### src/rtl/booth_mult_seq.sv
// rtl/booth_mult_seq.sv - sequential radix-2 Booth multiplier with busy/done handshake
module booth_mult_seq #(
    parameter int WIDTH = 16,
    localparam int CNT_W = $clog2(WIDTH + 2)
) (
    input  logic               clk,
    input  logic               arst,
    input  logic               srst,
    input  logic [WIDTH-1:0]   opa,
    input  logic [WIDTH-1:0]   opb,
    input  logic               op_signed,
    input  logic               op_ld,
    output logic               busy,
    output logic               done,
    output logic [2*WIDTH-1:0] mult_out
);

    typedef enum logic {
        IDLE = 1'b0,
        RUN  = 1'b1
    } state_t;

    state_t             state;
    logic [WIDTH:0]     m_reg;
    logic [WIDTH:0]     q_reg;
    logic [WIDTH+1:0]   a_reg;
    logic               q_1;
    logic [CNT_W-1:0]   cnt;

    logic [WIDTH+1:0]   m_ext;
    logic [WIDTH+1:0]   a_sum;
    logic [WIDTH+1:0]   a_nxt;
    logic [WIDTH:0]     q_nxt;
    logic [WIDTH:0]     opa_ext;
    logic [WIDTH:0]     opb_ext;
    logic               last_iter;

    // Operands are widened by one bit so unsigned values become non-negative
    // signed numbers; the Booth recoding then handles both modes identically.
    assign opa_ext   = {op_signed & opa[WIDTH-1], opa};
    assign opb_ext   = {op_signed & opb[WIDTH-1], opb};
    assign m_ext     = {m_reg[WIDTH], m_reg};
    assign last_iter = (cnt == CNT_W'(WIDTH));

    always_comb begin
        a_sum = a_reg;
        case ({q_reg[0], q_1})
            2'b01:   a_sum = a_reg + m_ext;
            2'b10:   a_sum = a_reg - m_ext;
            default: a_sum = a_reg;
        endcase
    end

    // Arithmetic right shift of {A, Q, q_1}; q_1 takes the old Q[0].
    assign a_nxt = {a_sum[WIDTH+1], a_sum[WIDTH+1:1]};
    assign q_nxt = {a_sum[0], q_reg[WIDTH:1]};

    always_ff @(posedge clk or negedge arst) begin
        if (!arst) begin
            state    <= IDLE;
            m_reg    <= '0;
            q_reg    <= '0;
            a_reg    <= '0;
            q_1      <= 1'b0;
            cnt      <= '0;
            busy     <= 1'b0;
            done     <= 1'b0;
            mult_out <= '0;
        end else if (srst) begin
            state    <= IDLE;
            m_reg    <= '0;
            q_reg    <= '0;
            a_reg    <= '0;
            q_1      <= 1'b0;
            cnt      <= '0;
            busy     <= 1'b0;
            done     <= 1'b0;
            mult_out <= '0;
        end else begin
            done <= 1'b0;
            case (state)
                IDLE: begin
                    if (op_ld) begin
                        m_reg <= opa_ext;
                        q_reg <= opb_ext;
                        a_reg <= '0;
                        q_1   <= 1'b0;
                        cnt   <= '0;
                        busy  <= 1'b1;
                        state <= RUN;
                    end
                end
                RUN: begin
                    a_reg <= a_nxt;
                    q_reg <= q_nxt;
                    q_1   <= q_reg[0];
                    cnt   <= cnt + CNT_W'(1);
                    if (last_iter) begin
                        // Low 2*WIDTH bits of the post-shift {A, Q}.
                        mult_out <= {a_nxt[WIDTH-2:0], q_nxt};
                        busy     <= 1'b0;
                        done     <= 1'b1;
                        state    <= IDLE;
                    end
                end
                default: state <= IDLE;
            endcase
        end
    end

endmodule
### config.mk
export PLATFORM = asap7
export DESIGN_NAME = booth_mult_seq
export DESIGN_NICKNAME = d
export VERILOG_FILES = /design/src/rtl/booth_mult_seq.sv
export SDC_FILE = /design/constraint.sdc
export NUM_CORES = 1
export LEC_CHECK = 0
export ABC_AREA = 1
export BUFFER_PORTS_ARGS = -buffer_cell BUFx4_ASAP7_75t_R
export CAP_MARGIN = 20
export CORE_ASPECT_RATIO = 0.7
export CORE_MARGIN = 1.2
export CORE_UTILIZATION = 34
export CORNER = TC
export DETAILED_ROUTE_END_ITERATION = 12
export PLACE_DENSITY_LB_ADDON = 0.1
export SLEW_MARGIN = 5
export SYNTH_ARGS = -nofsm -noshare
export SYNTH_HDL_FRONTEND = slang
export SYNTH_SLANG_ARGS = --single-unit
### constraint.sdc
# times in ps, capacitances in fF
create_clock -name clk -period 895 [get_ports clk]
set_input_delay 89.5 -clock clk [delete_from_list [all_inputs] [get_ports clk]]
set_output_delay 89.5 -clock clk [all_outputs]
set_load 5 [all_outputs]
After elaboration in Yosys (flattened, before gate mapping). Index checks and enable logic that the tools add are counted.

Register bits after elaboration: 93. Latch bits: 0. Memory bits (writable): 0. ROM bits: 0. Input port bits: 37. Logic and storage cells: 57. Memories: 0.

Add/sub/neg operators: 3. Multipliers: 0. Div/mod/pow operators: 0. Magnitude comparators: 0. Equal/unequal tests: 6. Shift-type cells: 0. Multiplexer cells: 30. Bitwise gates (word level): 3. Reductions and logical operators: 6.

Operator list (count): $mux W32 (3); $mux W17 (5); $pmux W18 S2 (2); $mux W18 (2); $pmux W17 S2 (1); $add A18 B18 Y18 (1); $sub A18 B18 Y18 (1); $mux W1 (11); $mux W5 (2); $pmux W5 S2 (1); $pmux W1 S2 (3); $reduce_and A2 Y1 (3); $reduce_bool A2 Y1 (3); $add A5 B1 Y5 const B (1); $eq A5 B5 Y1 const B (1); $ne A3 B2 Y1 const B (1); $ne A3 B3 Y1 const B (1); $and A1 B1 Y1 (2); $eq A2 B1 Y1 const B (1); $eq A2 B2 Y1 const B (1); $ne A2 B2 Y1 const B (1); $not A1 Y1 (1).

Longest topological paths before layout. Gate-level depths: netlist of run 1.

Depth in word-level cells: 5. Depth in mapped cells: 17.

Least setup slack after synthesis of run 1. No wires, ideal clock.

Kind: reg-to-reg. From: reg q_reg[0]. To: reg mult_out[28]. Library setup time: 26.6 ps. Arrival time: 409.7 ps. Path slack: 458.7 ps. Cell stages (with the launch flop): 16. Path buffers: 1. Period minus slack after synthesis: 436.3 ps. Path through: DFFASRHQNx1 INVx1 NAND2x2 BUFx4f NAND2x1 XOR2x2 FAx1 INVx1 NOR3x1 OAI21x1 OAI21x1 AOI21x1 OAI21x1 XOR2x1 AO21x2 OAI21x1.

Longest elaborated chain between the ends: 5. Elaborated cells on any way between the ends: 6.

Ends and longest elaborated chain: start, declared (line 25) `logic [WIDTH:0] q_reg;`; start signal, assigned (line 85) `q_reg <= opb_ext;`; start signal, assigned (line 95) `q_reg <= q_nxt;`; $eq A2 B2 Y1 / $eq A2 B1 Y1 (equally long branches) (line 47) `case ({q_reg[0], q_1})`; $pmux W18 S2 * (line 47); $mux W32 * (line 98) `if (last_iter) begin`; $mux W32 * (line 81) `case (state)`; $mux W32 * (line 69) `end else if (srst) begin`; end signal, assigned (line 100) `mult_out <= {a_nxt[WIDTH-2:0], q_nxt};`; end, declared (line 15) `output logic [2*WIDTH-1:0] mult_out`.

Every way passes the cells marked *; elsewhere a longest branch is shown, timed or not. The select of a mux whose other input is x is not followed. A chain may end at the register's enable or synchronous reset.

Worst setup path in the final report of run 1.
From: reg q_1. To: reg mult_out[28].

Longest elaborated chain between the ends: 5. Elaborated cells on any way between the ends: 6.

Ends and longest elaborated chain: start, declared (line 27) `logic q_1;`; start signal, assigned (line 96) `q_1 <= q_reg[0];`; $eq A2 B2 Y1 / $eq A2 B1 Y1 (equally long branches) (line 47); $pmux W18 S2 * (line 47); $mux W32 * (line 98); $mux W32 * (line 81); $mux W32 * (line 69).

Marks and branches as above.

==> impl_results.md, run 1 <==
* Status: complete, no violations
* Distinct cells, synth at 36
* Via count at approximately 6600
* Arr. time, crit path at between 500 and 600 ps
* Slew Viols, Final at 0
* CP Class: flip-flop to flip-flop
* Fill cell total of the finished layout at between 1000 and 1500
* Slew @ Worst Pin at 294 ps
* Drt drc at 0
* Max-cap violations at 0
* Period utilisation layout at 0.567
* Commonest cells after routing, fill and taps aside: 123 x INVx1, 92 x DFFASRHQNx1, 92 x TIEHIx1
* Placer Congestion at 0.544
* Routed wire per std cell at 2.22 um
* CP Data Required Time at between 900 and 1000 ps
* Total GRT Usage at 0.0724
* Ys flop type: DFFASRHQNx1
* Yosys warns at 1
* Die Wd at 21.9 um
* Leak at between 70 and 80 nW
* H-tree depth at 3
* Crit Path Max Fanout at 15
* # Post-CTS Setup Buffers at 0
* Number of global-route vias before repair at slightly above 6000
* IO buf count at 70
* Slew margin rel. at 0.0813
* Cts bufs inserted at 9
* Commonest non-fill, non-tap cell in the layout: INVx1
* Share of the synthesized area in the top cell type at 0.384
* Cell count after synthesis at around 680
* Initial DRC count at 161
* Peak Freq at about 2 GHz
* Hold Fails Final Rpt at 0
* Die ar. at approximately 350 sq um
* CTS root buffer: BUFx4
* Dpl hpwl at 1560 um
* Largest register FFs at 32
* Synth area leaders: DFFASRHQNx1 38%, OAI21x1 6.8%, INVx1 5.9%, AO32x1 5.5%, AOI21x1 5.5%
* WL final at 2060 um
* Final hold slack at 45.8 ps
* Share of cells above drive strength 1 at 0.189
* Clk slew on worst S/H paths at 29 ps
* Ports at ~70
* Global-route wire length before repair at 3290 um
* NumNets Final at ~870
* # setup viols final at 0
* Worst-skew pair later-pin latency at just under 70 ps
* Row cnt at 50
* Seq cells post-synth at a little over 90
* Register bank with the most flops: mult_out
* Fin crit period at 508 ps
* Remaining global-route overflow at 0
* Setup crit start kind: flip-flop
* N_diodes at 0
* Power per standard cell area at roughly 2700 nW/um^2
* Number of hold buffers added after cts at 0
* Share of synthesized registers carrying an async set or reset at 1.00
* Clk sink count at slightly above 90
* Core Area at about 260 sq um
* Die H at between 15 and 20 um
* Area of the multi-input gates at ~48 sq um
* Initial core utilization at 0.346
* Syn avg cell area at around 0.13 sq um
* Area delta synth->final at 14.6%
* Crit. End Element: flip-flop
* Vias per cell at 7.12
* Post-CTS sizing at 0
* Skew final at 4.46 ps
* First-pass DRT Iterations at 4
* Final ANT Viol Nets at 0
* Max VDD drop at about 0.00085 V
* Largest net degree at the start of global routing at 93
* Post-route setup TNS at 0 ps
* CTS max path bufs at 2
* Cell area after synthesis at between 90 and 100 sq um
* Post-synth top area cell: DFFASRHQNx1
* FF+latch area at 34.9 sq um
* Sequential fraction of the synthesis area at 0.384
* CTS tree: done
* RSZ-0062 raised after global routing: no
* HP Class: input pin to asynchronous set/reset pin
==> cell families after synthesis <==
logic type | Yosys count | share of synthesized area
AO/OA/AOI/OAI | 233 | 0.286
XOR/XNOR | 22 | 0.0400
flip-flops | 92 | 0.384
other | 1 | 0.000482
AND/OR/NAND/NOR | 176 | 0.194
buffers and inverters | 157 | 0.0901
adder cells (fa/ha/maj) | 3 | 0.00514
==> worst max-delay path, stage by stage, from the launching register on <==
cell and delay (ps):
DFFASRHQNx1 78, INVx1 23, NOR2x1 69, AOI21x1 80
XOR2x1 42, NOR2x1 21, AO21x1 26, AND2x2 22
AOI21x1 23, OAI21x1 23, XOR2x1 30, AO21x2 31
OAI21x1 14
==> per-stage QoR <==
stage | setup WS, ps | util | instances | power, mW | area (sq um)
floorplan | 459 | - | 775 | 0.199 | 94.7
global placement | 396 | 0.391 | 916 | 0.215 | 102
detailed placement | 388 | 0.391 | 916 | 0.216 | 102
CTS | 389 | 0.396 | 931 | 0.286 | 104
global route | 367 | 0.396 | 931 | 0.297 | 104
finish | 387 | 0.396 | 931 | 0.283 | 104
==> area by class of cell <==
cell class	count	area share
clock buffers	10	0.0105
clock inverters	5	0.00434
inverters	124	0.0531
multi-input cells	434	0.458
flip-flops and latches	92	0.335
well taps	100	0.0280
tie cells	92	0.0387
repair buffers	74	0.0720
==> synthesized netlist by cell type, types with 3 or more instances <==
master	number
OA21x2	14
NOR3x1	6
NAND2x2	12
OAI22x1	7
INVx1	123
AND3x1	26
AO21x1	52
XOR2x1	6
AOI21x1	43
AND2x2	15
NAND2x1	52
NAND3x1	12
AO32x1	43
AO22x1	16
NOR2x2	3
NOR2x1	42
BUFx2	28
DFFASRHQNx1	92
OAI21x1	53
XNOR2x2	3
OR2x2	3
XOR2x2	12
==> metal layers <==
metal  track usage  part of all wire  wire length [um]
M4          0.0218             0.065               134
M7               0                 0                 0
M3           0.137              0.47               963
M6               0                 0                 0
M2           0.180              0.44               908
M5          0.0155             0.027                56
==> power by group <==
group	leakage (nW)	switching [mW]	internal (mW)
logic	58.7	0.0792	0.0458
clock network	1.85	0.0449	0.0249
registers	13.5	0.00723	0.0813
==> final timing paths <==
check                      startpoint      endpoint  slack, ps  cells past startpoint
max                               q_1  mult_out[28]        387                     12
min                              arst   mult_out[2]         46                      1
max reg2reg                       q_1  mult_out[28]        387                     12
min reg2reg                    cnt[4]        cnt[4]         56                      1
max in group asynchronous        arst      m_reg[4]        761                      1
min in group clk               opa[8]      m_reg[8]         48                      2
No activity file was read; power rests on OpenSTA's default activity.
==> inputs of run 2 (changes only) <==
--- a/config.mk
+++ b/config.mk
@@ -5,7 +5,7 @@
 export SDC_FILE = /design/constraint.sdc
 export NUM_CORES = 1
 export LEC_CHECK = 0
-export ABC_AREA = 1
+export ABC_AREA = 0
 export BUFFER_PORTS_ARGS = -buffer_cell BUFx4_ASAP7_75t_R
 export CAP_MARGIN = 20
 export CORE_ASPECT_RATIO = 0.7
==> constraint.sdc (replaced) <==
# times in ps, capacitances in fF
create_clock -name clk -period 480 [get_ports clk]
set_input_delay 48 -clock clk [delete_from_list [all_inputs] [get_ports clk]]
set_output_delay 48 -clock clk [all_outputs]
set_load 5 [all_outputs]
==> run 2 against run 1 <==
Design area up 2.1%. Die area down 1.1%. Power up 84%. Combinational power up 72%. Area after synthesis down 1.2%. First-iteration DRC count up 3.1%. Register-to-register slack worse by 370 ps. Clock-buffer cell count up 3. Cell count down 3.5%. Critical path type unchanged.
==> impl_results.md, run 2 <==
* Status: complete, no violations
* First-pass DRT Iterations at 4 (unchanged)
* Die ar. at 349 sq um (-1.1%)
* CP Data Required Time at 531 ps (-411 ps)
* Max VDD drop at 0.00167 V (+97%)
* Vias per cell at 7.41 (+4.0%)
* Setup WS pre-CTS at 14.3 ps (-374 ps)
* Synth area leaders: DFFASRHQNx1 39%, XNOR2x2 6.1%, OAI22x1 4.4%, INVx1 3.9%, AO32x1 3.4%
* WL final at 2120 um (+2.8%)
* Share of the synthesized area in the top cell type at 0.389 (+0.00481)
* Clk slew on worst S/H paths at 29 ps (about the same)
* Clk sink count at 92 (unchanged)
* RSZ-0062 raised after global routing: no
* Total GRT Usage at 0.0737 (+0.00129)
* Hold Fails Final Rpt at 0 (unchanged)
* HP Class: input pin to asynchronous set/reset pin
* Peak Freq at 2.15 GHz (+9.1%)
* Cts bufs inserted at 9 (unchanged)
* Drt drc at 0 (unchanged)
* Most frequent cell after synthesis: DFFASRHQNx1
* Sequential fraction of the synthesis area at 0.389 (+0.00481)
* NumNets Final at 833 (-3.7%)
* Fin crit period at 465 ps (-42.6 ps)
* DR WL M3 at 982 um (+2.0%)
* Reg2Reg Setup Slack at 15 ps (-372 ps)
* Arr. time, crit path at 516 ps (-39 ps)
* Distinct cells, synth at 43 (+19%)
* RR Endpoint: a_reg[16]
* Syn avg cell area at 0.146 sq um (+9.7%)
* Number of global-route vias before repair at 6238 (-0.016%)
* CTS tree: done
* M2 WL at 919 um (+1.2%)
* Period utilisation layout at 0.969 (+0.402)
* Row cnt at 49 (-2.0%)
* Seq cells post-synth at 92 (unchanged)
* Fill cell total of the finished layout at 1285 (-2.7%)
* Crit Path Max Fanout at 7 (-8)
* Via count at 6650 (+0.35%)
* Largest register FFs at 32 (unchanged)
* Area delta synth->final at 18.6%
* Beginning of the worst register-to-register path: m_reg[4]
* N_diodes at 0 (unchanged)
* Die H at 16.0 um (-0.54%)
* # setup viols final at 0 (unchanged)
* Cell area after synthesis at 89.6 sq um (-1.2%)
* Post-CTS sizing at 0 (unchanged)
* CTS root buffer: BUFx4
* Most frequent cells after synthesis: 92 x DFFASRHQNx1, 79 x INVx1, 34 x NAND2x1, 34 x XNOR2x2, 33 x BUFx2
* Commonest cells after routing, fill and taps aside: 92 x DFFASRHQNx1, 92 x TIEHIx1, 79 x INVx1, 79 x BUFx4
* Post-synth top area cell: DFFASRHQNx1
* IO buf count at 70 (unchanged)
* Remaining global-route overflow at 0 (unchanged)
* Power per standard cell area at 4910 nW/um^2 (+80%)
* Core Area at 256 sq um (-2.5%)
* Gr busiest metal: M2
* Yosys warns at 1 (unchanged)
* Ys flop type: DFFASRHQNx1
* M4 wire len at 154 um (+15%)
* Worst-skew pair later-pin latency at 69 ps (about the same)
* Cell count after synthesis at 616 (-9.9%)
* Initial core utilization at 0.350 (+0.00464)
* Worst r2r path cells at 11 (-1)
* Global Route M4 Usage at 0.0262 (+0.00436)
* Placer Congestion at 0.548 (+0.75%)
* Global-route wire length before repair at 3320 um (+0.94%)
* Skew final at 4.85 ps (+0.395 ps)
* Share of synthesized registers carrying an async set or reset at 1.00 (unchanged)
* Crit. End Element: flip-flop
* Largest net degree at the start of global routing at 93 (unchanged)
* CTS max path bufs at 2 (unchanged)
* Routed wire per std cell at 2.36 um (+6.5%)
* Share of cells above drive strength 1 at 0.346 (+0.157)
* Final worst slack at 14.8 ps (-372 ps)
* Slew margin rel. at 0.0954 (+0.0142)
* Initial DRC count at 166 (+3.1%)
* Post-route setup TNS at 0 ps (unchanged)
* H-tree depth at 3 (unchanged)
* Grt M2 use at 0.180 (about the same)
* Slew @ Worst Pin at 289 ps (-4.53 ps)
* Final hold slack at 5.98 ps (-39.8 ps)
* Max-cap violations at 0 (unchanged)
* Register bank with the most flops: mult_out
* Final ANT Viol Nets at 0 (unchanged)
* Ports at 71 (unchanged)
* Die Wd at 21.8 um (-0.56%)
* M3 GRT Util at 0.137 (+0.000149)
* CP Class: flip-flop to flip-flop
* Area of the multi-input gates at 48.3 sq um (+1.4%)
* FF+latch area at 34.9 sq um (unchanged)
* Setup crit start kind: flip-flop
* Dpl hpwl at 1560 um (+0.10%)
* Slew Viols, Final at 0 (unchanged)
* Leak at 78.6 nW (+6.2%)
==> run 2: stage by stage <==
step	cell area (sq um)	utilization	total power, mW	instances
finish	106	0.416	0.522	898
global route	106	0.416	0.544	898
CTS	106	0.413	0.525	891
detailed placement	103	0.402	0.371	863
global placement	103	0.402	0.371	863
floorplan	93.6	-	0.338	707
==> run 2: final cells by class <==
| type | count | area share |
|---|---|---|
| clock buffers | 13 | 0.0155 |
| clock inverters | 3 | 0.00302 |
| inverters | 79 | 0.0325 |
| multi-input cells | 407 | 0.455 |
| flip-flops and latches | 92 | 0.328 |
| well taps | 98 | 0.0269 |
| tie cells | 92 | 0.0379 |
| repair buffers | 114 | 0.101 |
==> run 2: cells by family after synthesis <==
family / Yosys count / share of synthesized area
other: 1 / 0.000488
flip-flops: 92 / 0.389
adder cells (fa/ha/maj): 11 / 0.0169
XOR/XNOR: 53 / 0.0965
AND/OR/NAND/NOR: 152 / 0.163
AO/OA/AOI/OAI: 191 / 0.263
buffers and inverters: 116 / 0.0712
==> run 2: timing repair <==
action	in CTS	in global routing
hold endpoints to repair	12	5
hold buffers	12	4
setup endpoints to repair	0	2
setup buffers	0	3
==> run 2: power breakdown <==
part           total, mW  internal, mW  leakage, nW  switching, mW
Combinational      0.215         0.104         62.7          0.112
Clock              0.152        0.0676         2.51         0.0846
Sequential         0.155         0.144         13.5         0.0104
==> run 2: metal layers <==
| metal | vias up | part of all wire |
|---|---|---|
| M6 | 0 | 0 |
| M1 | 2426 | - |
| M5 | 0 | 0.029 |
| M4 | 66 | 0.073 |
| M3 | 313 | 0.46 |
| M2 | 3845 | 0.43 |
| M7 | - | 0 |
==> run 2: worst max-delay path by stage <==
stage               depth (start not counted)     start  slack, ps           end
global placement                           11  m_reg[2]         22     a_reg[16]
finish                                     11  m_reg[4]         15     a_reg[16]
detailed placement                         11  m_reg[4]         14     a_reg[16]
global route                               12  m_reg[2]          2  mult_out[30]
CTS                                        12  m_reg[4]         15  mult_out[29]
floorplan                                  14  q_reg[0]          4     a_reg[13]
==> run 2: worst max-delay path, stage by stage, from the launching register on <==
cell	delay, ps
DFFASRHQNx1	71
AND5x2	54
AND5x1	48
AND3x1	33
AO21x1	28
XNOR2x2	41
XNOR2x2	32
AND3x1	19
OA211x2	38
OR4x1	36
AO221x1	32
NAND3x1	13
==> inputs of run 3 (changes only) <==
--- a/config.mk
+++ b/config.mk
@@ -13,6 +13,7 @@
 export CORE_UTILIZATION = 34
 export CORNER = TC
 export DETAILED_ROUTE_END_ITERATION = 12
+export HOLD_SLACK_MARGIN = 12.0
 export PLACE_DENSITY_LB_ADDON = 0.1
 export SLEW_MARGIN = 5
 export SYNTH_ARGS = -nofsm -noshare
==> run 3 against run 2 <==
Cell count rose by 0.11%. Non-clock buffer count rose by 1. First-iteration DRC count increased by 0.60%. Clock power hardly changed. Worst hold slack lost 0.35 ps. Highest routed layer unchanged. Register-to-register slack about the same. Setup slack worse by 0.49 ps.
==> impl_results.md, run 3 (same netlist as run 2, synthesis figures left out) <==
* Status: complete, no violations
* Total GRT Usage at 0.0738 (+0.000117)
* Die H at 16.0 um (unchanged)
* Routed wire per std cell at 2.36 um (-0.11%)
* Max VDD drop at 0.00168 V (+0.52%)
* Crit-path cells: AND5x2 > AND5x1 > AND3x1 > AO21x1 > XNOR2x2 > XNOR2x2 > AND3x1 > OA211x2 > OR4x1 > AO221x1 > NAND3x1
* RSZ-0062 raised after global routing: no
* Share of cells above drive strength 1 at 0.347 (+0.000816)
* Cts bufs inserted at 9 (unchanged)
* Slew margin rel. at 0.0926 (-0.00289)
* CP Data Required Time at 531 ps (about the same)
* Via count at 6637 (-0.20%)
* Crit. End Element: flip-flop
* Row cnt at 49 (unchanged)
* Clk sink count at 92 (unchanged)
* Arr. time, crit path at 516 ps (about the same)
* Die ar. at 349 sq um (unchanged)
* Skew final at 4.86 ps (+0.00712 ps)
* IO buf count at 70 (unchanged)
* CTS max path bufs at 2 (unchanged)
* Ports at 71 (unchanged)
* HP Class: input pin to asynchronous set/reset pin
* WL final at 2120 um (unchanged)
* Worst-skew pair later-pin latency at 69 ps (about the same)
* Core Area at 256 sq um (unchanged)
* Setup crit start kind: flip-flop
* Peak Freq at 2.15 GHz (-0.10%)
* Slowest cell on the critical path: DFFASRHQNx1
* Initial DRC count at 167 (+0.60%)
* Number of global-route vias before repair at 6263 (+0.40%)
* DP Cell Count at 863 (unchanged)
* Clk slew on worst S/H paths at 30 ps (about the same)
* Fin crit period at 466 ps (+0.486 ps)
* Remaining global-route overflow at 0 (unchanged)
* CTS root buffer: BUFx4
* Layout Cells excl Fill at 899 (+0.11%)
* CTS tree: done
* Commonest cells after routing, fill and taps aside: 92 x DFFASRHQNx1, 92 x TIEHIx1, 79 x INVx1, 79 x BUFx4
* Die Wd at 21.8 um (unchanged)
* Drt drc at 0 (unchanged)
* Global-route wire length before repair at 3330 um (+0.24%)
* # setup viols final at 0 (unchanged)
* Placer Congestion at 0.548 (unchanged)
* Slew @ Worst Pin at 290 ps (+0.925 ps)
* Post-route setup TNS at 0 ps (unchanged)
* Final ANT Viol Nets at 0 (unchanged)
* Initial core utilization at 0.350 (unchanged)
* NumNets Final at 834 (+0.12%)
* Period utilisation layout at 0.970 (+0.00101)
* Post-CTS sizing at 0 (unchanged)
* CP Class: flip-flop to flip-flop
* Crit Path Max Fanout at 7 (unchanged)
* Slew Viols, Final at 0 (unchanged)
* Max-cap violations at 0 (unchanged)
* Reg2Reg Setup Slack at 14 ps (about the same)
* Area delta synth->final at 18.6% (about the same)
* Hold Fails Final Rpt at 0 (unchanged)
* Register bank with the most flops: mult_out
* Max incr delay on CP at 71 ps (about the same)
* N_diodes at 0 (unchanged)
* Dpl hpwl at 1560 um (unchanged)
* Largest register FFs at 32 (unchanged)
* H-tree depth at 3 (unchanged)
* Power per standard cell area at 4910 nW/um^2 (about the same)
* First-pass DRT Iterations at 4 (unchanged)
* Leak at 78.7 nW (about the same)
* Vias per cell at 7.38 (-0.31%)
* Largest net degree at the start of global routing at 93 (unchanged)
[run 3: cell count changes in the layout (fill, tap and decap cells not counted), sizes merged]
| cell | previous run | this run |
|---|---|---|
| BUF | 127 | 128 |
[run 3: timing repair]
item	4_1_cts	5_1_grt
setup buffers	0	3
endpoints found under the hold margin	17	0
setup endpoints to repair	0	2
hold buffers	17	0
[run 3: layout make-up]
cell class | count | area, sq um
Clock buffer | 13 | 1.65
Clock inverter | 3 | 0.321
Fill cell | 1292 | 149
Inverter | 79 | 3.46
Multi-Input combinational cell | 407 | 48.3
Sequential cell | 92 | 34.9
Tap cell | 98 | 2.86
Tie cell | 92 | 4.02
Timing Repair Buffer | 115 | 10.8
[run 3: routing by layer]
layer / share of wire / global-route usage / wire length [um] / vias up
M7: 0 / 0 / 0 / -
M6: 0 / 0 / 0 / 0
M5: 0.031 / 0.0180 / 65 / 0
M4: 0.074 / 0.0259 / 157 / 66
M3: 0.46 / 0.137 / 982 / 312
M2: 0.43 / 0.180 / 915 / 3830
M1: - / - / - / 2429
[run 3: where the power goes]
group / leakage, nW / switching (mW) / internal [mW]
Combinational: 62.7 / 0.112 / 0.104
Clock: 2.51 / 0.0847 / 0.0676
Sequential: 13.5 / 0.0104 / 0.144
[run 3: per-stage QoR]
step                power (mW)  instance area (sq um)  hold WS [ps]  worst slack [ps]   util
finish                   0.523                    106          5.64              14.3  0.416
floorplan                0.338                   93.6          26.8              4.24      -
global route             0.544                    106          12.3              1.88  0.416
detailed placement       0.371                    103          57.5              14.3  0.402
CTS                      0.526                    106          15.9              14.5  0.415
global placement         0.371                    103          57.0              22.3  0.402
[run 3: critical path, delay by kind of cell, from the launching register on]
kind,cells,cell delay [ps]
simple gates,6,203
xor+xnor,2,72
flops,1,71
compound gates,3,98
[run 3: path summary, 6_finish.rpt]
check / endpoint / start / cells past startpoint
hold / removal: m_reg[4] / arst / 1
setup reg to reg: a_reg[16] / m_reg[4] / 11
max in group asynchronous: q_reg[11] / arst / 1
hold reg to reg: mult_out[12] / mult_out[12] / 1
min in group clk: m_reg[10] / opa[10] / 3
setup / recovery: a_reg[16] / m_reg[4] / 11
